===== config.mk =====
export PLATFORM = ihp-sg13g2
export DESIGN_NAME = uart_rx_param
export DESIGN_NICKNAME = d
export VERILOG_FILES = /design/src/rtl/uart_pkg.sv /design/src/rtl/uart_rx_sync.sv /design/src/rtl/uart_rx_param.sv
export SDC_FILE = /design/constraint.sdc
export NUM_CORES = 1
export LEC_CHECK = 0
export BUFFER_PORTS_ARGS = -buffer_cell sg13g2_buf_4
export CAP_MARGIN = 10
export CORE_MARGIN = 24
export CORE_UTILIZATION = 60
export CTS_CLUSTER_SIZE = 6
export DETAILED_ROUTE_END_ITERATION = 10
export GPL_TIMING_DRIVEN = 0
export PLACE_DENSITY_LB_ADDON = 0.08
export RECOVER_POWER = 25
export SLEW_MARGIN = 40
export SYNTH_ARGS = -nofsm -noshare
export SYNTH_HDL_FRONTEND = slang
export SYNTH_HIERARCHICAL = 1
export SYNTH_SLANG_ARGS = --single-unit

===== constraint.sdc =====
create_clock -name clk -period 2 [get_ports clk]
set_clock_uncertainty 0.05 [all_clocks]
set_input_delay 0.3 -clock clk [delete_from_list [all_inputs] [get_ports clk]]
set_output_delay 0.3 -clock clk [all_outputs]
set_load 0.01 [all_outputs]

===== src/rtl/uart_pkg.sv =====
// uart_pkg: shared UART parity modes, receiver state encoding and baud-divider helper.
package uart_pkg;
  localparam int PARITY_NONE = 0;
  localparam int PARITY_ODD = 1;
  localparam int PARITY_EVEN = 2;
  typedef enum logic [2:0] {ST_IDLE, ST_START, ST_DATA, ST_PARITY, ST_STOP} rx_state_e;
  function automatic int clks_per_bit(input int freq, input int baud);
    return freq / baud;
  endfunction
endpackage


===== src/rtl/uart_rx_sync.sv =====
// uart_rx_sync: two-flop synchroniser for an asynchronous input that idles high.
module uart_rx_sync (
  input  logic clk,
  input  logic rst,
  input  logic d,
  output logic q
);
  logic meta;
  always_ff @(posedge clk)
    if (rst) {q, meta} <= 2'b11;
    else {q, meta} <= {meta, d};
endmodule


===== src/rtl/uart_rx_param.sv =====
// uart_rx_param: parametrised UART receiver feeding a one-word valid/ready holding register.
// Define UART_RX_MAJORITY_EN for 2-of-3 voting around each mid-bit point.
module uart_rx_param
  import uart_pkg::*;
#(
  parameter int CLOCK_FREQ_HZ = 12000000,
  parameter int BAUD_RATE = 9600,
  parameter int DATA_BITS = 8,
  parameter int PARITY = 0,
  parameter int STOP_BITS = 1
) (
  input  logic                 clk,
  input  logic                 rst,
  input  logic                 rx,
  output logic [DATA_BITS-1:0] data_out,
  output logic                 data_valid,
  input  logic                 data_ready,
  output logic                 frame_err,
  output logic                 parity_err,
  output logic                 overrun,
  output logic                 busy
);
  localparam int CPB = clks_per_bit(CLOCK_FREQ_HZ, BAUD_RATE);
  localparam int HALF = CPB / 2;
  localparam int CW = $clog2(CPB + 1);
  localparam logic ODD = PARITY == PARITY_ODD;
  localparam logic [2:0] S_IDLE = ST_IDLE;
  localparam logic [2:0] S_START = ST_START;
  localparam logic [2:0] S_DATA = ST_DATA;
  localparam logic [2:0] S_PAR = ST_PARITY;
  localparam logic [2:0] S_STOP = ST_STOP;

  if (CPB < 4 || DATA_BITS < 5 || DATA_BITS > 9 || PARITY < PARITY_NONE || PARITY > PARITY_EVEN ||
      STOP_BITS < 1 || STOP_BITS > 2) begin : g_bad_cfg
    $error("uart_rx_param: illegal configuration");
  end

  logic            rx_s, bit_val, tick, commit, load, last_data;
  logic [2:0]      state;
  logic [CW-1:0]   cnt, tick_at;
  logic [3:0]      bit_cnt;
  logic [DATA_BITS-1:0] sh;
  logic            ferr, perr;

  uart_rx_sync u_sync (.clk(clk), .rst(rst), .d(rx), .q(rx_s));

`ifdef UART_RX_MAJORITY_EN
  localparam int LAG = 1;
  logic [1:0] votes;
  always_ff @(posedge clk)
    if (rst) votes <= 2'b11;
    else if (cnt == tick_at - CW'(2) || cnt == tick_at - CW'(1)) votes <= {votes[0], rx_s};
  assign bit_val = (votes[1] & votes[0]) | (rx_s & (votes[1] | votes[0]));
`else
  localparam int LAG = 0;
  assign bit_val = rx_s;
`endif

  // START counts from the falling edge; later bits count from the previous decision point
  assign tick_at = state == S_START ? CW'(HALF + LAG) : CW'(CPB - 1);
  assign tick = cnt == tick_at;
  assign last_data = bit_cnt == 4'(DATA_BITS - 1);
  assign commit = state == S_STOP && tick && bit_cnt == 4'(STOP_BITS - 1);
  assign load = commit && (!data_valid || data_ready);
  assign busy = state != S_IDLE;

  always_ff @(posedge clk) begin
    if (rst) begin
      state <= S_IDLE;
      cnt <= '0;
      bit_cnt <= '0;
      sh <= '0;
      ferr <= 1'b0;
      perr <= 1'b0;
      data_out <= '0;
      data_valid <= 1'b0;
      frame_err <= 1'b0;
      parity_err <= 1'b0;
      overrun <= 1'b0;
    end else begin
      cnt <= state == S_IDLE ? CW'(1) : tick ? '0 : cnt + CW'(1);
      case (state)
        S_IDLE: if (!rx_s) begin
          state <= S_START;
          bit_cnt <= '0;
          ferr <= 1'b0;
          perr <= 1'b0;
        end
        S_START: if (tick) state <= bit_val ? S_IDLE : S_DATA;
        S_DATA: if (tick) begin
          sh <= {bit_val, sh[DATA_BITS-1:1]};
          bit_cnt <= last_data ? '0 : bit_cnt + 4'd1;
          if (last_data) state <= PARITY == PARITY_NONE ? S_STOP : S_PAR;
        end
        S_PAR: if (tick) begin
          perr <= ^sh ^ bit_val ^ ODD;
          state <= S_STOP;
        end
        S_STOP: if (tick) begin
          ferr <= ferr | ~bit_val;
          bit_cnt <= bit_cnt + 4'd1;
          if (commit) state <= S_IDLE;
        end
        default: state <= S_IDLE;
      endcase
      overrun <= commit && !load;
      if (load) begin
        data_out <= sh;
        frame_err <= ferr | ~bit_val;
        parity_err <= perr;
        data_valid <= 1'b1;
      end else if (data_valid && data_ready) data_valid <= 1'b0;
    end
  end
endmodule


===== ihp-sg13g2_excerpts/config.mk =====
# From ihp-sg13g2/config.mk (excerpt)
# A value set with ?= is a default, which the design's own settings replace.
export DONT_USE_CELLS += \
sg13g2_lgcp_1 \
sg13g2_sighold \
sg13g2_slgcp_1 \
sg13g2_dfrbp_2
export CORE_MARGIN ?= 17.5
export PLACE_DENSITY ?= 0.65
export MIN_ROUTING_LAYER    ?= Metal2
export MAX_ROUTING_LAYER    ?= Metal5

===== ihp-sg13g2_excerpts/tech.lef =====
# From ihp-sg13g2/lef/sg13g2_tech.lef (excerpt)
LAYER Metal2
  TYPE ROUTING ;
  DIRECTION VERTICAL ;
  PITCH 0.48 ;
  WIDTH 0.20 ;
END Metal2
LAYER Metal3
  TYPE ROUTING ;
  DIRECTION HORIZONTAL ;
  PITCH 0.42 ;
  WIDTH 0.20 ;
END Metal3
LAYER Metal4
  TYPE ROUTING ;
  DIRECTION VERTICAL ;
  PITCH 0.48 ;
  WIDTH 0.20 ;
END Metal4
LAYER Metal5
  TYPE ROUTING ;
  DIRECTION HORIZONTAL ;
  PITCH 0.42 ;
  WIDTH 0.20 ;
END Metal5
# From ihp-sg13g2/lef/sg13g2_stdcell.lef (excerpt)
SITE CoreSite
  CLASS CORE ;
  SIZE 0.48 BY 3.78 ;
END CoreSite

===== ihp-sg13g2_excerpts/setRC.tcl =====
# From ihp-sg13g2/setRC.tcl (excerpt)
# Resistance in kohm and capacitance in pF, per um of wire. Final timing uses extracted values instead.
set_layer_rc -layer Metal2 -resistance 2.53519E-03 -capacitance 1.69121E-04
set_layer_rc -layer Metal3 -resistance 1.54329E-03 -capacitance 1.82832E-04
set_layer_rc -layer Metal4 -resistance 6.31424E-04 -capacitance 1.66454E-04
set_layer_rc -layer Metal5 -resistance 6.84051E-04 -capacitance 8.57431E-05
set_wire_rc -signal -resistance 2.07259E-03 -capacitance 1.73072E-04
set_wire_rc -clock -resistance 2.48603E-03 -capacitance 1.44812E-04

===== ihp-sg13g2_excerpts/cells.lib =====
/* Parts of the Liberty data used for synthesis and timing (excerpt, values as in the source). It
   holds, for a selection of cell families, the type with the most total area after synthesis of the
   first run. It also covers part of the worst setup path after layout of the first run. Delay
   tables are given for some arcs of that path, cut to the rows and columns near its slews and
   loads. Of an arc's conditions, only those that set its delay on the path are kept. Other cells,
   attributes and tables are omitted. */
/* ihp-sg13g2/lib/sg13g2_stdcell_typ_1p20V_25C.lib */
library (sg13g2_stdcell_typ_1p20V_25C) {
  delay_model : table_lookup;
  capacitive_load_unit (1,pf);
  leakage_power_unit : "1pW";
  time_unit : "1ns";
  voltage_unit : "1V";
  nom_temperature : 25;
  nom_voltage : 1.2;
  operating_conditions (sg13g2_stdcell_typ_1p20V_25C) {
    process : 1;
    temperature : 25;
    voltage : 1.2;
  }
  lu_table_template (TIMING_DELAY_7x7ds1) {
    variable_1 : input_net_transition;
    variable_2 : total_output_net_capacitance;
  }
  cell (sg13g2_a21oi_1) {
    area : 9.072;
    cell_leakage_power : 114.477;
    pin (Y) {
      direction : "output";
      function : "!((A1*A2)+B1)";
    }
    pin (A1) {
      direction : "input";
      capacitance : 0.00301392;
      rise_capacitance : 0.00298592;
      fall_capacitance : 0.00304192;
    }
    pin (A2) {
      direction : "input";
      capacitance : 0.00304949;
      rise_capacitance : 0.00309582;
      fall_capacitance : 0.00300316;
    }
    pin (B1) {
      direction : "input";
      capacitance : 0.00287829;
      rise_capacitance : 0.0029488;
      fall_capacitance : 0.00280779;
    }
  }
  cell (sg13g2_and2_2) {
    area : 10.8864;
    pin (X) {
      direction : "output";
      function : "(A*B)";
      timing () {
        related_pin : "B";
        timing_sense : positive_unate;
        timing_type : combinational;
        cell_rise (TIMING_DELAY_7x7ds1) {
          index_1 ("0.0186, 0.0966, 0.174");
          index_2 ("0.001, 0.0468");
          values ( \
            "0.0863817, 0.164218", \
            "0.119986, 0.198528", \
            "0.144608, 0.224905" \
          );
        }
      }
    }
    pin (A) {
      direction : "input";
      capacitance : 0.00253864;
      rise_capacitance : 0.00254264;
      fall_capacitance : 0.00253463;
    }
    pin (B) {
      direction : "input";
      capacitance : 0.00255322;
      rise_capacitance : 0.00261141;
      fall_capacitance : 0.00249503;
    }
  }
  cell (sg13g2_buf_1) {
    area : 7.2576;
    pin (X) {
      direction : "output";
      function : "A";
      timing () {
        related_pin : "A";
        timing_sense : positive_unate;
        timing_type : combinational;
        cell_fall (TIMING_DELAY_7x7ds1) {
          index_1 ("0.0186, 0.0966, 0.174");
          index_2 ("0.0234, 0.039");
          values ( \
            "0.107891, 0.142774", \
            "0.142136, 0.177085", \
            "0.163464, 0.198522" \
          );
        }
      }
    }
    pin (A) {
      direction : "input";
      capacitance : 0.00226339;
      rise_capacitance : 0.00229273;
      fall_capacitance : 0.00223405;
    }
  }
  cell (sg13g2_dfrbpq_1) {
    area : 48.9888;
    cell_leakage_power : 510.516;
    pin (Q) {
      direction : "output";
      function : "IQ";
      timing () {
        related_pin : "CLK";
        timing_sense : non_unate;
        timing_type : rising_edge;
        cell_fall (TIMING_DELAY_7x7ds1) {
          index_1 ("0.0186, 0.0966, 0.174");
          index_2 ("0.001, 0.0234");
          values ( \
            "0.154285, 0.209118", \
            "0.191894, 0.246853", \
            "0.217177, 0.272107" \
          );
        }
      }
    }
    pin (CLK) {
      direction : "input";
      capacitance : 0.00276968;
      rise_capacitance : 0.00296935;
      fall_capacitance : 0.00253673;
    }
    pin (D) {
      direction : "input";
      capacitance : 0.00141962;
      rise_capacitance : 0.00140953;
      fall_capacitance : 0.00142972;
    }
    pin (RESET_B) {
      direction : "input";
      capacitance : 0.00508666;
      rise_capacitance : 0.00509659;
      fall_capacitance : 0.00507838;
    }
    ff (IQ,IQN) {
      clear : "RESET_B'";
      clocked_on : "CLK";
      next_state : "D";
    }
  }
  cell (sg13g2_mux2_1) {
    area : 18.144;
    cell_leakage_power : 246.339;
    pin (X) {
      direction : "output";
      function : "(!S*A0)+(S*A1)";
    }
    pin (A0) {
      direction : "input";
      capacitance : 0.00278055;
      rise_capacitance : 0.00282301;
      fall_capacitance : 0.00273808;
    }
    pin (A1) {
      direction : "input";
      capacitance : 0.00288461;
      rise_capacitance : 0.0029269;
      fall_capacitance : 0.00284232;
    }
    pin (S) {
      direction : "input";
      capacitance : 0.00505031;
      rise_capacitance : 0.00509659;
      fall_capacitance : 0.00500403;
    }
  }
  cell (sg13g2_mux2_2) {
    area : 19.9584;
    pin (X) {
      direction : "output";
      function : "(!S*A0)+(S*A1)";
      timing () {
        related_pin : "S";
        timing_sense : negative_unate;
        timing_type : combinational;
        when : "(A0 * !A1)";
        cell_fall (TIMING_DELAY_7x7ds1) {
          index_1 ("0.0186, 0.0966");
          index_2 ("0.001, 0.0468");
          values ( \
            "0.15996, 0.238554", \
            "0.193317, 0.272163" \
          );
        }
      }
    }
    pin (A0) {
      direction : "input";
      capacitance : 0.00277208;
      rise_capacitance : 0.00281155;
      fall_capacitance : 0.0027326;
    }
    pin (A1) {
      direction : "input";
      capacitance : 0.00287527;
      rise_capacitance : 0.00291488;
      fall_capacitance : 0.00283566;
    }
    pin (S) {
      direction : "input";
      capacitance : 0.00504218;
      rise_capacitance : 0.0050886;
      fall_capacitance : 0.00499575;
    }
  }
  cell (sg13g2_nand2_1) {
    area : 7.2576;
    pin (Y) {
      direction : "output";
      function : "!(A*B)";
      timing () {
        related_pin : "B";
        timing_sense : negative_unate;
        timing_type : combinational;
        cell_fall (TIMING_DELAY_7x7ds1) {
          index_1 ("0.174, 0.3294, 0.6408");
          index_2 ("0.001, 0.0234");
          values ( \
            "0.0739712, 0.196359", \
            "0.0923331, 0.247586", \
            "0.116725, 0.327295" \
          );
        }
      }
    }
    pin (A) {
      direction : "input";
      capacitance : 0.00288593;
      rise_capacitance : 0.00292764;
      fall_capacitance : 0.00284422;
    }
    pin (B) {
      direction : "input";
      capacitance : 0.00297812;
      rise_capacitance : 0.00309603;
      fall_capacitance : 0.0028602;
    }
  }
  cell (sg13g2_nand2b_1) {
    area : 9.072;
    cell_leakage_power : 128.618;
    pin (Y) {
      direction : "output";
      function : "!(!A_N*B)";
    }
    pin (A_N) {
      direction : "input";
      capacitance : 0.00224218;
      rise_capacitance : 0.0022721;
      fall_capacitance : 0.00221226;
    }
    pin (B) {
      direction : "input";
      capacitance : 0.00302537;
      rise_capacitance : 0.00314371;
      fall_capacitance : 0.00290704;
    }
  }
  cell (sg13g2_nor4_2) {
    area : 21.7728;
    pin (Y) {
      direction : "output";
      function : "!(A+B+C+D)";
      timing () {
        related_pin : "A";
        timing_sense : negative_unate;
        timing_type : combinational;
        cell_rise (TIMING_DELAY_7x7ds1) {
          index_1 ("0.0186, 0.0966, 0.174");
          index_2 ("0.001, 0.0468");
          values ( \
            "0.111204, 0.386114", \
            "0.13666, 0.41212", \
            "0.153314, 0.431654" \
          );
        }
      }
    }
    pin (A) {
      direction : "input";
      capacitance : 0.00575888;
      rise_capacitance : 0.00569235;
      fall_capacitance : 0.0058254;
    }
    pin (B) {
      direction : "input";
      capacitance : 0.00571716;
      rise_capacitance : 0.00569981;
      fall_capacitance : 0.0057345;
    }
    pin (C) {
      direction : "input";
      capacitance : 0.00567206;
      rise_capacitance : 0.00570015;
      fall_capacitance : 0.00564397;
    }
    pin (D) {
      direction : "input";
      capacitance : 0.00553397;
      rise_capacitance : 0.00571868;
      fall_capacitance : 0.00534926;
    }
  }
  cell (sg13g2_xnor2_1) {
    area : 14.5152;
    cell_leakage_power : 194.767;
    pin (Y) {
      direction : "output";
      function : "!(A^B)";
    }
    pin (A) {
      direction : "input";
      capacitance : 0.00562179;
      rise_capacitance : 0.00565498;
      fall_capacitance : 0.0055886;
    }
    pin (B) {
      direction : "input";
      capacitance : 0.00508831;
      rise_capacitance : 0.00510961;
      fall_capacitance : 0.00506701;
    }
  }
}

==> Yosys cells after proc, flatten, opt, wreduce, memory -nomap -nowiden <==
Index checks and enable logic that the tools add are counted.
{ "op_classes": {"eq_ne": 13, "add_sub_neg": 2, "n_mux": 24, "reduce_logical": 22, "n_bitwise": 3} }
{ "op_table": {"columns": ["cell", "n"], "rows": [
  ["$mux W3", 7],
  ["$mux W4", 4],
  ["$pmux W3 S5", 1],
  ["$ne A2 B2 Y1 const B", 7],
  ["$pmux W4 S3", 1],
  ["$add A11 B1 Y11 const B", 1],
  ["$eq A11 B11 Y1", 1],
  ["$mux W11", 1],
  ["$reduce_xor A8 Y1", 1],
  ["$mux W1", 7],
  ["$reduce_and A7 Y1", 1],
  ["$eq A3 B2 Y1 const B", 2],
  ["$reduce_and A3 Y1", 2],
  ["$reduce_bool A2 Y1", 3],
  ["$reduce_bool A3 Y1", 2],
  ["$logic_and A1 B1 Y1", 5],
  ["$add A4 B1 Y4 const B", 1],
  ["$eq A4 B3 Y1 const B", 1],
  ["$logic_not A4 Y1", 1],
  ["$pmux W1 S2", 2],
  ["$reduce_and A4 Y1", 1],
  ["$eq A3 B1 Y1 const B", 1],
  ["$eq A3 B3 Y1 const B", 1],
  ["$logic_not A3 Y1", 1],
  ["8 further kinds", 9]
]} }
{ "word_totals": {"ff_bits": 42, "input_bits": 4, "elab_cells": 78} }

==> Longest topological paths before layout <==
Gate-level depths: netlist of the first run.
{ "logic_depth": {"word_depth": 8, "ltp_mapped": 8, "depth_no_buf": 6} }

==> Hierarchy <==
The synthesis of the first run kept the hierarchy.
{ "by_module_without_submodules": {"columns": ["module", "area_each_um2", "n_inst", "seq_area_each_um2", "cells_per_inst"], "rows": [
  ["uart_rx_param", 3795.6, 1, 1959.6, 217],
  ["uart_rx_sync", 123.4, 1, 98.0, 5]
]} }

==> Least setup slack after synthesis of the first run <==
No wires, ideal clock.
{ "synth_path": {"path_type": "register -> register", "startpoint": "reg state[0]", "endpoint": "reg data_out[0]", "arrival_ns": 1.127, "required_time_ns": 1.824, "synth_period_minus_slack_ns": 1.303, "n_path_buf": 1, "slack_ns": 0.697, "setup_time_ns": 0.126, "path_stages_with_launch": 8, "cell_sequence": "dfrbpq_1 > nor2b_2 > and2_2 > mux2_2 > nor4_2 > buf_8 > nand2b_1 > a21oi_1"} }
{ "synth_between": {"elab_chain_len": 6, "word_cells_on_any_way": 7} }
{ "synth_lines": {"columns": ["element", "line", "rtl"], "rows": [
  ["start, declared", "uart_rx_param.sv:39", "logic [2:0] state;"],
  ["start signal, assigned", "uart_rx_param.sv:89", "S_START: if (tick) state <= bit_val ? S_IDLE : S_DATA;"],
  ["start signal, assigned", "uart_rx_param.sv:93", "if (last_data) state <= PARITY == PARITY_NONE ? S_STOP : S_PAR;"],
  ["$eq A3 B1 Y1", "uart_rx_param.sv:60", "assign tick_at = state == S_START ? CW'(HALF + LAG) : CW'(CPB - 1);"],
  ["$mux W11", "uart_rx_param.sv:60", null],
  ["$eq A11 B11 Y1", "uart_rx_param.sv:61", "assign tick = cnt == tick_at;"],
  ["$logic_and A1 B1 Y1 * (2 in series)", "uart_rx_param.sv:63", "assign commit = state == S_STOP && tick && bit_cnt == 4'(STOP_BITS - 1);"],
  ["$logic_and A1 B1 Y1 *", "uart_rx_param.sv:64", "assign load = commit && (!data_valid || data_ready);"],
  ["end signal, assigned", "uart_rx_param.sv:108", "data_out <= sh;"],
  ["end, declared", "uart_rx_param.sv:15", "output logic [DATA_BITS-1:0] data_out,"]
]} }
Mark *: on every way between the ends. The rest lies on a longest branch, timed or not.
A chain may end at the register's enable or synchronous reset.

==> Worst setup path in the final report of the first run <==
{ "layout_path": {"startpoint": "reg state[2]", "endpoint": "reg data_out[0]"} }
Same word-level chain as after synthesis.

==> The excerpt's cells in the synthesized netlist of the first run <==
{ "synth_cell_usage": {"columns": ["cell_type", "n", "area_um2"], "rows": [
  ["dfrbpq_1", 42, 2057.5],
  ["xnor2_1", 12, 174.2],
  ["a21oi_1", 19, 172.4],
  ["mux2_1", 9, 163.3],
  ["nand2b_1", 16, 145.2],
  ["nand2_1", 18, 130.6],
  ["nor4_2", 2, 43.5],
  ["buf_1", 4, 29.0],
  ["mux2_2", 1, 20.0],
  ["and2_2", 1, 10.9],
  ["types not in the excerpt (22)", 98, 972.4],
  ["all cells", 222, 3919.0]
]} }

==> Slew, load and delay along the final worst setup path of the first run <==
With extracted wires. A load is pins plus wire; the timer also models wire resistance, so a delay can differ from the table's value at that load.
{ "layout_path_start": {"path_type": "register -> register", "launch_clk_at_ns": 0.2219} }
{ "layout_arcs": {"columns": ["cell_type", "pins", "edges", "wire_delay_in_ns", "in_slew_ns", "fanout", "output_load_pF", "arc_delay_ns", "t_out_ns"], "rows": [
  ["dfrbpq_1", "CLK->Q", "rise->fall", 0.0000, 0.0431, 1, 0.0093, 0.1863, 0.4082],
  ["buf_8", "A->X", "fall->fall", 0.0001, 0.0372, 2, 0.0092, 0.0748, 0.4831],
  ["buf_1", "A->X", "fall->fall", 0.0001, 0.0198, 8, 0.0337, 0.1312, 0.6144],
  ["nor2b_2", "A->Y", "fall->rise", 0.0004, 0.1097, 3, 0.0160, 0.1035, 0.7183],
  ["and2_2", "B->X", "rise->rise", 0.0001, 0.0929, 3, 0.0157, 0.1436, 0.8621],
  ["mux2_2", "S->X", "rise->fall", 0.0001, 0.0505, 4, 0.0228, 0.2108, 1.0730],
  ["nor4_2", "A->Y", "fall->rise", 0.0004, 0.0668, 2, 0.0198, 0.2395, 1.3129],
  ["buf_8", "A->X", "rise->rise", 0.0002, 0.2203, 3, 0.0129, 0.1338, 1.4469],
  ["buf_1", "A->X", "rise->rise", 0.0001, 0.0299, 8, 0.0428, 0.1738, 1.6208],
  ["nand2_1", "B->Y", "rise->fall", 0.0003, 0.1793, 1, 0.0082, 0.1143, 1.7354],
  ["a21oi_1", "A1->Y", "fall->rise", 0.0001, 0.0742, 1, 0.0067, 0.1000, 1.8355]
]} }
{ "layout_path_end": {"arrival_ns": 1.8356, "required_time_ns": 2.0384, "slack_ns": 0.2028} }

==> impl_metrics.py, run 1 <==
metrics = {
    "status": {
        "status": "completed",
    },
    "floorplanning": {
        "initial_utilization": 0.6429,
        "row_count": 20,
        "ios": 17,
        "tap_cells": 0,
        "die_w_um": 128.8,
        "coreArea_um2": 6096,
        "die_h_um": 128.8,
        "die_area_um2": 16590,
    },
    "route": {
        "wirelength_mm": 6.068,
        "vias_per_cell": 5.480,
        "drcViolationCount": 0,
        "antenna_left": 0,
        "wl_per_cell_um": 20.23,
        "via_count": 1644,
        "first_pass_iters": 4,
        "metal3WireLength_mm": 2.745,
        "wl_metal2_mm": 3.166,
        "wl_metal4_um": 145,
        "drt_iter0_markers": 76,
    },
    "logic_synthesis": {
        "synth_common_cells": "dfrbpq_1, a21oi_1, nand2_1",
        "ys.warnings.count": 4,
        "synthTopCellsByArea": "dfrbpq_1, xnor2_1, a21oi_1",
        "ys.flop_type": "dfrbpq_1",
        "syn_inst": 222,
        "ys_types": 32,
        "syn_area_um2": 3919,
        "syn_area_per_cell_um2": 17.65,
        "yosys.area.top_type": "dfrbpq_1",
        "yosysMostFrequentCell": "dfrbpq_1",
        "ys_seq_area_frac": 0.5250,
        "yosysTopAreaCellShare": 0.5250,
        "synth-seq-cells": 42,
    },
    "power_and_ir_drop": {
        "p_per_area_nw_per_um2": 336.6,
        "p_leak_nw": 120.4,
        "peakVddDrop_mv": 1.984,
    },
    "grt": {
        "grt_max_degree": 9,
        "grt-ovfl-total": 0,
        "antenna_found_initial": 0,
        "grt_pass1_wl_mm": 9.993,
        "grt_pass1_vias": 1638,
        "grt.total_usage": 0.05440,
    },
    "placement": {
        "place_hpwl_mm": 4.670,
        "gp_congestion": 0.4586,
        "io_buffers": 16,
    },
    "sta": {
        "rsz0062_at_grt": "false",
        "whs_ns": 0.2090,
        "fmax_ghz": 0.5564,
        "fin_crit_sh": 0.8986,
        "fin_crit_ns": 1.797,
        "maxSlewViolCount": 0,
        "finalSetupTns_ns": 0,
        "hold_violations": 0,
        "setup_viol": 0,
        "drv_fanout": 0,
        "worst_slew_pin_slew_ns": 0.2512,
        "slew_headroom": 0.8998,
    },
    "clock_tree": {
        "cts_max_path_buffers": 2,
        "clockRootBuffer": "buf_4",
        "cts_tree": "done",
        "cts-resized-gates": 0,
        "htree_levels": 3,
        "hold_buffers": 0,
        "cts_sinks": 42,
        "clkLatencyLatePin_ns": 0.23,
        "cts_setup_buffers": 0,
        "clk_pin_slew_ns": 0.04,
        "cts_inserted_buffers": 9,
    },
    "hold_path": {
        "hold_class": "primary input to flip-flop",
    },
    "worst_setup_path": {
        "worstPathArrival_ns": 1.84,
        "start_kind": "flip-flop",
        "path_max_fanout": 8,
        "critPathKind": "flip-flop to flip-flop",
        "endpoint_kind": "flip-flop",
        "crit_required_ns": 2.04,
    },
    "layout": {
        "seqCellArea_um2": 2058,
        "synthToLayoutAreaGrowth_pct": 16.94,
        "drive_above_1_share": 0.08000,
        "fill_cells": 252,
        "multi_input_area_um2": 1689,
        "diodes": 0,
        "fin_nets": 300,
    },
    "job": {
        "drv_cap": 0,
    },
}
## through the flow
stage / setup slack, ns / instances / cell area [um^2] / util / power [mW]
finish: 0.2028 / 300 / 4583 / 0.7518 / 1.543
global route: 0.1132 / 300 / 4583 / 0.7518 / 1.589
CTS: 0.2108 / 300 / 4656 / 0.7637 / 1.551
detailed placement: 0.2539 / 285 / 4492 / 0.7369 / 1.190
global placement: 0.5736 / 278 / 4442 / 0.7286 / 1.187
floorplan: 0.6969 / 262 / 4209 / - / 1.176
## logic make-up after synthesis
family / Yosys count / share of synthesized area
compound gates: 29 / 0.07082
xor+xnor: 17 / 0.06296
buf+inv: 16 / 0.04028
flops: 42 / 0.5250
mux: 10 / 0.04676
other cells: 2 / 0.003704
simple gates: 106 / 0.2505
## critical path: stages, from the launching register on
cell and delay, ns:
dfrbpq_1 0.19, buf_8 0.07, buf_1 0.13, nor2b_2 0.10
and2_2 0.14, mux2_2 0.21, nor4_2 0.24, buf_8 0.13
buf_1 0.17, nand2_1 0.11, a21oi_1 0.10
## layout by cell type, fill, tap and decap left out, types with 2 or more instances in the layout
cell	netlist	routed
nor3_1	8	8
and2_1	10	10
a21o_1	3	3
nand2_1	18	18
nand2b_1	16	16
buf_4	1	14
nor2b_1	8	8
xor2_1	5	5
and4_1	3	3
nand4_1	4	4
buf_8	3	3
or2_1	3	3
a21oi_1	19	19
nor4_1	3	3
o21ai_1	5	5
tiehi	2	42
nor4_2	2	2
xnor2_1	12	12
a22oi_1	2	2
nand3_1	11	11
nor2_1	14	14
dfrbpq_1	42	42
mux2_1	9	9
inv_1	8	14
buf_1	4	21
dlygate4sd2_1	0	2
## flip-flops by register name, summed over array words and instances (netlist names), 3 cells and up
name,count
cnt,11
data_out,8
sh,8
bit_cnt,4
state,3
## final timing paths
check	endpoint	cells past startpoint	start	slack, ns
hold reg to reg	u_sync/q	1	u_sync/meta	0.25
setup reg to reg	data_out[0]	10	state[2]	0.20
setup / recovery	data_out[0]	10	state[2]	0.20
hold / removal	u_sync/meta	2	rx	0.21
## per-layer routing
layer / vias up / share of wire / global-route usage
Metal2: 711 / 0.52 / 0.1372
Metal5: - / 0.0018 / 0
Metal4: 2 / 0.024 / 0
Metal1: 896 / - / -
Metal3: 35 / 0.45 / 0.08628
## area by class of cell
cell class              count  share of cell area
multi-input cells         162              0.3686
clock inverters             6            0.007126
repair buffers             23             0.04592
clock buffers               9             0.02850
tie cells                  42             0.06651
inverters                   8            0.009501
flip-flops and latches     42              0.4489
plain buffers               8             0.02494
## report_power, final
| part | switching [mW] | internal [mW] |
|---|---|---|
| Combinational | 0.0267 | 0.0121 |
| Clock | 0.193 | 0.174 |
| Sequential | 0.00365 | 1.13 |
| Total | 0.223 | 1.32 |
Power figures use the tool's default switching activity.
==> run 2: changes to the inputs <==
--- a/config.mk
+++ b/config.mk
@@ -8,7 +8,7 @@
 export BUFFER_PORTS_ARGS = -buffer_cell sg13g2_buf_4
 export CAP_MARGIN = 10
 export CORE_MARGIN = 24
-export CORE_UTILIZATION = 60
+export CORE_UTILIZATION = 35
 export CTS_CLUSTER_SIZE = 6
 export DETAILED_ROUTE_END_ITERATION = 10
 export GPL_TIMING_DRIVEN = 0
==> impl_metrics.py, run 2 (same netlist as run 1, synthesis figures left out) <==
metrics = {
    "worst_setup_path": {
        "start_kind": "flip-flop",
        "crit_required_ns": 2.05,
        "reg2reg_slack_ns": 0.29,
        "cpPeakStageDelay_ns": 0.23,
        "timing.rr.start": "state[2]",
        "endpoint_kind": "flip-flop",
        "cpLargestDelayFamily": "simple AND/OR/NAND/NOR gates",
        "slowest_stage": "nor4_2",
        "path_depth": 10,
        "crit_chain": "buf_8, buf_1, nor2b_2, and2_2, mux2_2, nor4_2, buf_8, buf_1, nand2_1, a21oi_1",
        "r2r_end": "data_out[0]",
        "worstPathArrival_ns": 1.76,
        "worstPathBufferInverterCount": 4,
        "critPathKind": "flip-flop to flip-flop",
        "path_max_fanout": 8,
        "worstRegToRegCells": 10,
    },
    "grt": {
        "grt_pass1_wl_mm": 10.08,
        "grt-busiest-layer": "Metal2",
        "grt_max_degree": 9,
        "grt.total_usage": 0.03797,
        "grt-ovfl-total": 0,
        "antenna_found_initial": 0,
        "grt_pass1_vias": 1652,
        "gr-usage-metal4": 0,
        "metal3_usage": 0.06004,
        "use_metal2": 0.09582,
    },
    "layout": {
        "final_util": 0.4279,
        "final_area_um2": 4612,
        "top_register": "cnt",
        "fill_cells": 678,
        "diodes": 0,
        "fin_nets": 300,
        "largestRegisters": "cnt x11, data_out x8, sh x8",
        "largest_register_ffs": 11,
        "drive_above_1_share": 0.08000,
        "layout_common_cells": "dfrbpq_1, tiehi, a21oi_1",
        "synthToLayoutAreaGrowth_pct": 17.69,
    },
    "floorplanning": {
        "coreArea_um2": 10780,
        "die_h_um": 153.8,
        "tap_cells": 0,
        "die_w_um": 153.8,
        "initial_utilization": 0.3636,
        "die_area_um2": 23660,
        "row_count": 27,
        "ios": 17,
    },
    "placement": {
        "place_hpwl_mm": 4.885,
        "gp_congestion": 0.4763,
        "io_buffers": 16,
        "place_area_um2": 4492,
    },
    "clock_tree": {
        "clockRootBuffer": "buf_4",
        "clk_pin_slew_ns": 0.05,
        "htree_levels": 3,
        "cts-resized-gates": 0,
        "cts_setup_buffers": 0,
        "cts_sinks": 42,
        "hold_buffers": 0,
        "clkLatencyLatePin_ns": 0.23,
        "cts_inserted_buffers": 9,
        "cts_tree": "done",
        "cts_max_path_buffers": 2,
    },
    "hold_path": {
        "hp-start": "rx",
        "min_delay_worst_endpoint": "u_sync/meta",
        "hold_class": "primary input to flip-flop",
        "min_path_cells": 2,
    },
    "route": {
        "via_count": 1561,
        "drcViolationCount": 0,
        "wirelength_mm": 6.260,
        "antenna_left": 0,
        "vias_per_cell": 5.203,
        "first_pass_iters": 4,
        "drt_iter0_markers": 119,
        "wl_per_cell_um": 20.87,
    },
    "power_and_ir_drop": {
        "p_per_area_nw_per_um2": 335.4,
        "p_leak_nw": 398.4,
        "peakVddDrop_mv": 2.847,
    },
    "sta": {
        "fin_crit_sh": 0.8542,
        "finalSetupTns_ns": 0,
        "slew_headroom": 0.8976,
        "fin_crit_ns": 1.708,
        "rsz0062_at_grt": "false",
        "worst_slew_pin_slew_ns": 0.2568,
        "maxSlewViolCount": 0,
        "drv_fanout": 0,
        "whs_ns": 0.1979,
        "hold_violations": 0,
        "fmax_ghz": 0.5853,
        "setup_viol": 0,
    },
    "job": {
        "drv_cap": 0,
    },
    "status": {
        "status": "completed",
    },
}
## run 2: cell count changes in the layout (fill, tap and decap cells not counted), sizes merged
cell	delta
buf	-4
dlygate4sd2	+4
## run 2: routing by layer
metal	part of all wire	wire, um
Metal2	0.57	3565
Metal3	0.42	2656
Metal4	0.0062	39
Metal5	0	0
## run 2: per-stage QoR
stage / worst slack (ns) / std cells / power [mW]
final: 0.2916 / 300 / 1.547
after global routing: 0.1500 / 300 / 1.602
after CTS: 0.2755 / 300 / 1.565
after detailed placement: 0.2951 / 285 / 1.191
after global placement: 0.5388 / 278 / 1.189
after floorplan: 0.6969 / 262 / 1.176
## run 2: worst reg2reg max path, stage by stage (launching register included)
cell and delay (ns):
dfrbpq_1 0.19, buf_8 0.07, buf_1 0.14, nor2b_2 0.09
and2_2 0.14, mux2_2 0.21, nor4_2 0.23, buf_8 0.13
buf_1 0.17, nand2_1 0.10, a21oi_1 0.07
## run 2: worst max path at each step
stage                        start           to
after floorplan           state[0]  data_out[0]
after global placement    state[0]  data_out[4]
after detailed placement  state[2]  data_out[0]
after CTS                 state[2]  data_out[0]
after global routing      state[2]  data_out[0]
final                     state[2]  data_out[0]
## run 2: cell type report
| type | instances | area, um^2 | share of cell area |
|---|---|---|---|
| multi-input combinational | 162 | 1689 | 0.3662 |
| clock inverter | 6 | 32.66 | 0.007081 |
| timing repair buffer | 23 | 239.5 | 0.05193 |
| inverter | 8 | 43.55 | 0.009441 |
| buffer | 8 | 114.3 | 0.02478 |
| tie | 42 | 304.8 | 0.06609 |
| sequential | 42 | 2058 | 0.4461 |
| clock buffer | 9 | 130.6 | 0.02832 |
## run 2: report_power, final
group	internal, mW	total [mW]	switching, mW
Combinational	0.0121	0.0385	0.0264
Clock	0.174	0.372	0.197
Sequential	1.13	1.14	0.00369
Total	1.32	1.55	0.227
==> run 3: changes to the inputs <==
--- a/config.mk
+++ b/config.mk
@@ -5,6 +5,7 @@
 export SDC_FILE = /design/constraint.sdc
 export NUM_CORES = 1
 export LEC_CHECK = 0
+export ABC_AREA = 1
 export BUFFER_PORTS_ARGS = -buffer_cell sg13g2_buf_4
 export CAP_MARGIN = 10
 export CORE_MARGIN = 24
==> impl_metrics.py, run 3 <==
metrics = {
    "logic_synthesis": {
        "yosysTopAreaCellShare": 0.5238,
        "synth-seq-cells": 42,
        "ys_seq_area_frac": 0.5238,
        "yosys.area.top_type": "dfrbpq_1",
        "syn_inst": 263,
        "synthTopCellsByArea": "dfrbpq_1, a21oi_1, o21ai_1",
        "ys.flop_type": "dfrbpq_1",
        "syn_area_um2": 3928,
        "syn_area_per_cell_um2": 14.94,
        "ys_types": 23,
        "ys.warnings.count": 4,
        "yosysMostFrequentCell": "dfrbpq_1",
        "synth_common_cells": "dfrbpq_1, inv_1, nor2_1",
    },
    "route": {
        "wl_metal4_um": 32,
        "drcViolationCount": 0,
        "drt_iter0_markers": 29,
        "wl_metal2_mm": 2.808,
        "via_count": 1699,
        "antenna_left": 0,
        "wl_per_cell_um": 17.54,
        "vias_per_cell": 4.968,
        "metal3WireLength_mm": 3.156,
        "first_pass_iters": 4,
        "wirelength_mm": 5.997,
    },
    "worst_setup_path": {
        "path_max_fanout": 8,
        "slowest_stage": "dfrbpq_1",
        "endpoint_kind": "flip-flop",
        "r2r_end": "frame_err",
        "cpPeakStageDelay_ns": 0.23,
        "critPathKind": "flip-flop to flip-flop",
        "crit_top_cell": "nor2_1",
        "start_kind": "flip-flop",
        "crit_chain": "nor2_1, inv_1, nor2_1, inv_1, nor2_1, nand3_1, buf_4, buf_1, buf_4, buf_1, nor2_1, nor3_1",
        "cpLargestDelayFamily": "buffers and inverters",
        "timing.rr.start": "state[1]",
        "worstPathBufferInverterCount": 6,
        "worstPathArrival_ns": 1.68,
        "worstRegToRegCells": 12,
        "reg2reg_slack_ns": 0.37,
        "crit_required_ns": 2.06,
    },
    "job": {
        "drv_cap": 0,
    },
    "layout": {
        "final_area_um2": 4623,
        "synthToLayoutAreaGrowth_pct": 17.69,
        "top_register": "cnt",
        "largest_register_ffs": 11,
        "layout_common_cells": "inv_1, dfrbpq_1, tiehi",
        "drive_above_1_share": 0.1228,
        "largestRegisters": "cnt x11, data_out x8, sh x8",
        "fin_nets": 342,
        "diodes": 0,
        "layout_commonest_cell": "inv_1",
        "fill_cells": 692,
    },
    "power_and_ir_drop": {
        "peakVddDrop_mv": 5.181,
        "p_clk_frac": 0.203,
        "p_seq_frac": 0.655,
        "power_mw": 1.836,
        "p_int_mw": 1.442,
        "p_sw_mw": 0.3939,
        "swShare": 0.2146,
        "combPwrFrac": 0.142,
        "p_per_area_nw_per_um2": 397.1,
        "p_leak_nw": 394.7,
    },
    "clock_tree": {
        "cts-resized-gates": 0,
        "cts_sinks": 42,
        "clockRootBuffer": "buf_4",
        "cts_max_path_buffers": 2,
        "cts_setup_buffers": 0,
        "htree_levels": 3,
        "cts_inserted_buffers": 9,
        "clk_pin_slew_ns": 0.04,
        "cts_tree": "done",
        "clkLatencyLatePin_ns": 0.23,
        "hold_buffers": 0,
    },
    "sta": {
        "setup_viol": 0,
        "fin_crit_sh": 0.8138,
        "worst_slew_pin_slew_ns": 0.2490,
        "finalSetupTns_ns": 0,
        "rsz0062_at_grt": "false",
        "fmax_ghz": 0.6144,
        "fin_crit_ns": 1.628,
        "maxSlewViolCount": 0,
        "slew_headroom": 0.9007,
        "drv_fanout": 0,
        "hold_violations": 0,
    },
    "floorplanning": {
        "die_area_um2": 23700,
        "row_count": 27,
        "die_h_um": 153.9,
        "coreArea_um2": 10780,
        "tap_cells": 0,
        "ios": 17,
        "initial_utilization": 0.3645,
        "die_w_um": 153.9,
    },
    "grt": {
        "grt_max_degree": 9,
        "grt_pass1_wl_mm": 10.31,
        "grt-ovfl-total": 0,
        "grt_pass1_vias": 1839,
        "grt.total_usage": 0.03862,
        "antenna_found_initial": 0,
    },
    "placement": {
        "place_area_um2": 4509,
        "io_buffers": 16,
        "gp_congestion": 0.4880,
        "place_hpwl_mm": 4.726,
    },
    "hold_path": {
        "min_path_cells": 3,
        "hp-start": "rx",
        "hold_class": "primary input to flip-flop",
        "min_delay_worst_endpoint": "u_sync/meta",
    },
    "status": {
        "status": "completed",
    },
}
## run 3: cell types whose count changed after synthesis, sizes merged, moves of 8 or more
cell / before / now
nand2: 18 / 31
nor3: 8 / 19
and2: 11 / 1
o21ai: 5 / 27
inv: 8 / 47
nand2b: 16 / 4
nor2: 14 / 35
a21oi: 19 / 27
mux2: 10 / 0
## run 3: per-stage QoR
| step | cells | util | setup slack, ns | hold WS [ns] |
|---|---|---|---|---|
| floorplan | 303 | - | 0.8452 | 0.2001 |
| global placement | 319 | 0.4130 | 0.6542 | 0.2066 |
| detailed placement | 327 | 0.4184 | 0.3637 | 0.2093 |
| CTS | 342 | 0.4335 | 0.3460 | 0.1636 |
| global route | 342 | 0.4290 | 0.1835 | 0.1509 |
| finish | 342 | 0.4290 | 0.3723 | 0.1734 |
## run 3: power by group through the flow
stage                     sequential, mW  combinational (mW)  clock (mW)
after CTS                           1.20               0.264       0.392
after floorplan                     1.21               0.192           0
final                               1.20               0.261       0.372
after global routing                1.21               0.300       0.433
after global placement              1.22               0.258           0
after detailed placement            1.22               0.263           0
## run 3: layout make-up
type | instances | area [um^2] | area share
buffer | 6 | 65.32 | 0.01413
clock buffer | 9 | 130.6 | 0.02826
clock inverter | 6 | 32.66 | 0.007064
inverter | 47 | 275.8 | 0.05965
multi-input combinational | 166 | 1510 | 0.3265
sequential | 42 | 2058 | 0.4451
tie | 42 | 304.8 | 0.06593
timing repair buffer | 24 | 246.8 | 0.05338
## run 3: layer usage
metal,global-route usage,vias up,share of wire
Metal5,0,-,0
Metal4,0,0,0.0053
Metal3,0.07137,8,0.53
Metal2,0.08413,711,0.47
Metal1,-,980,-
## run 3: how the worst max path moves through the flow
stage                        start         end  slack (ns)  depth (start not counted)
after floorplan             cnt[0]  bit_cnt[0]        0.85                         10
after global placement    state[1]  bit_cnt[2]        0.65                         11
after detailed placement  state[1]   frame_err        0.36                         12
after CTS                   cnt[8]   frame_err        0.35                         12
after global routing        cnt[8]   frame_err        0.18                         12
final                     state[1]   frame_err        0.37                         12
## run 3: cells by family (layout without fill, tap and decap cells)
family / Yosys count / after routing / synth area share
buf+inv: 53 / 92 / 0.08730
xor+xnor: 8 / 8 / 0.02956
other cells: 2 / 42 / 0.003695
simple gates: 104 / 104 / 0.2309
flops: 42 / 42 / 0.5238
compound gates: 54 / 54 / 0.1247
## run 3: worst register-to-register path, delay by kind of cell (launching register included)
kind                   cells  stage delay (ns)
buffers and inverters      6             0.66
flip-flops                 1             0.23
AND/OR/NAND/NOR            6             0.57
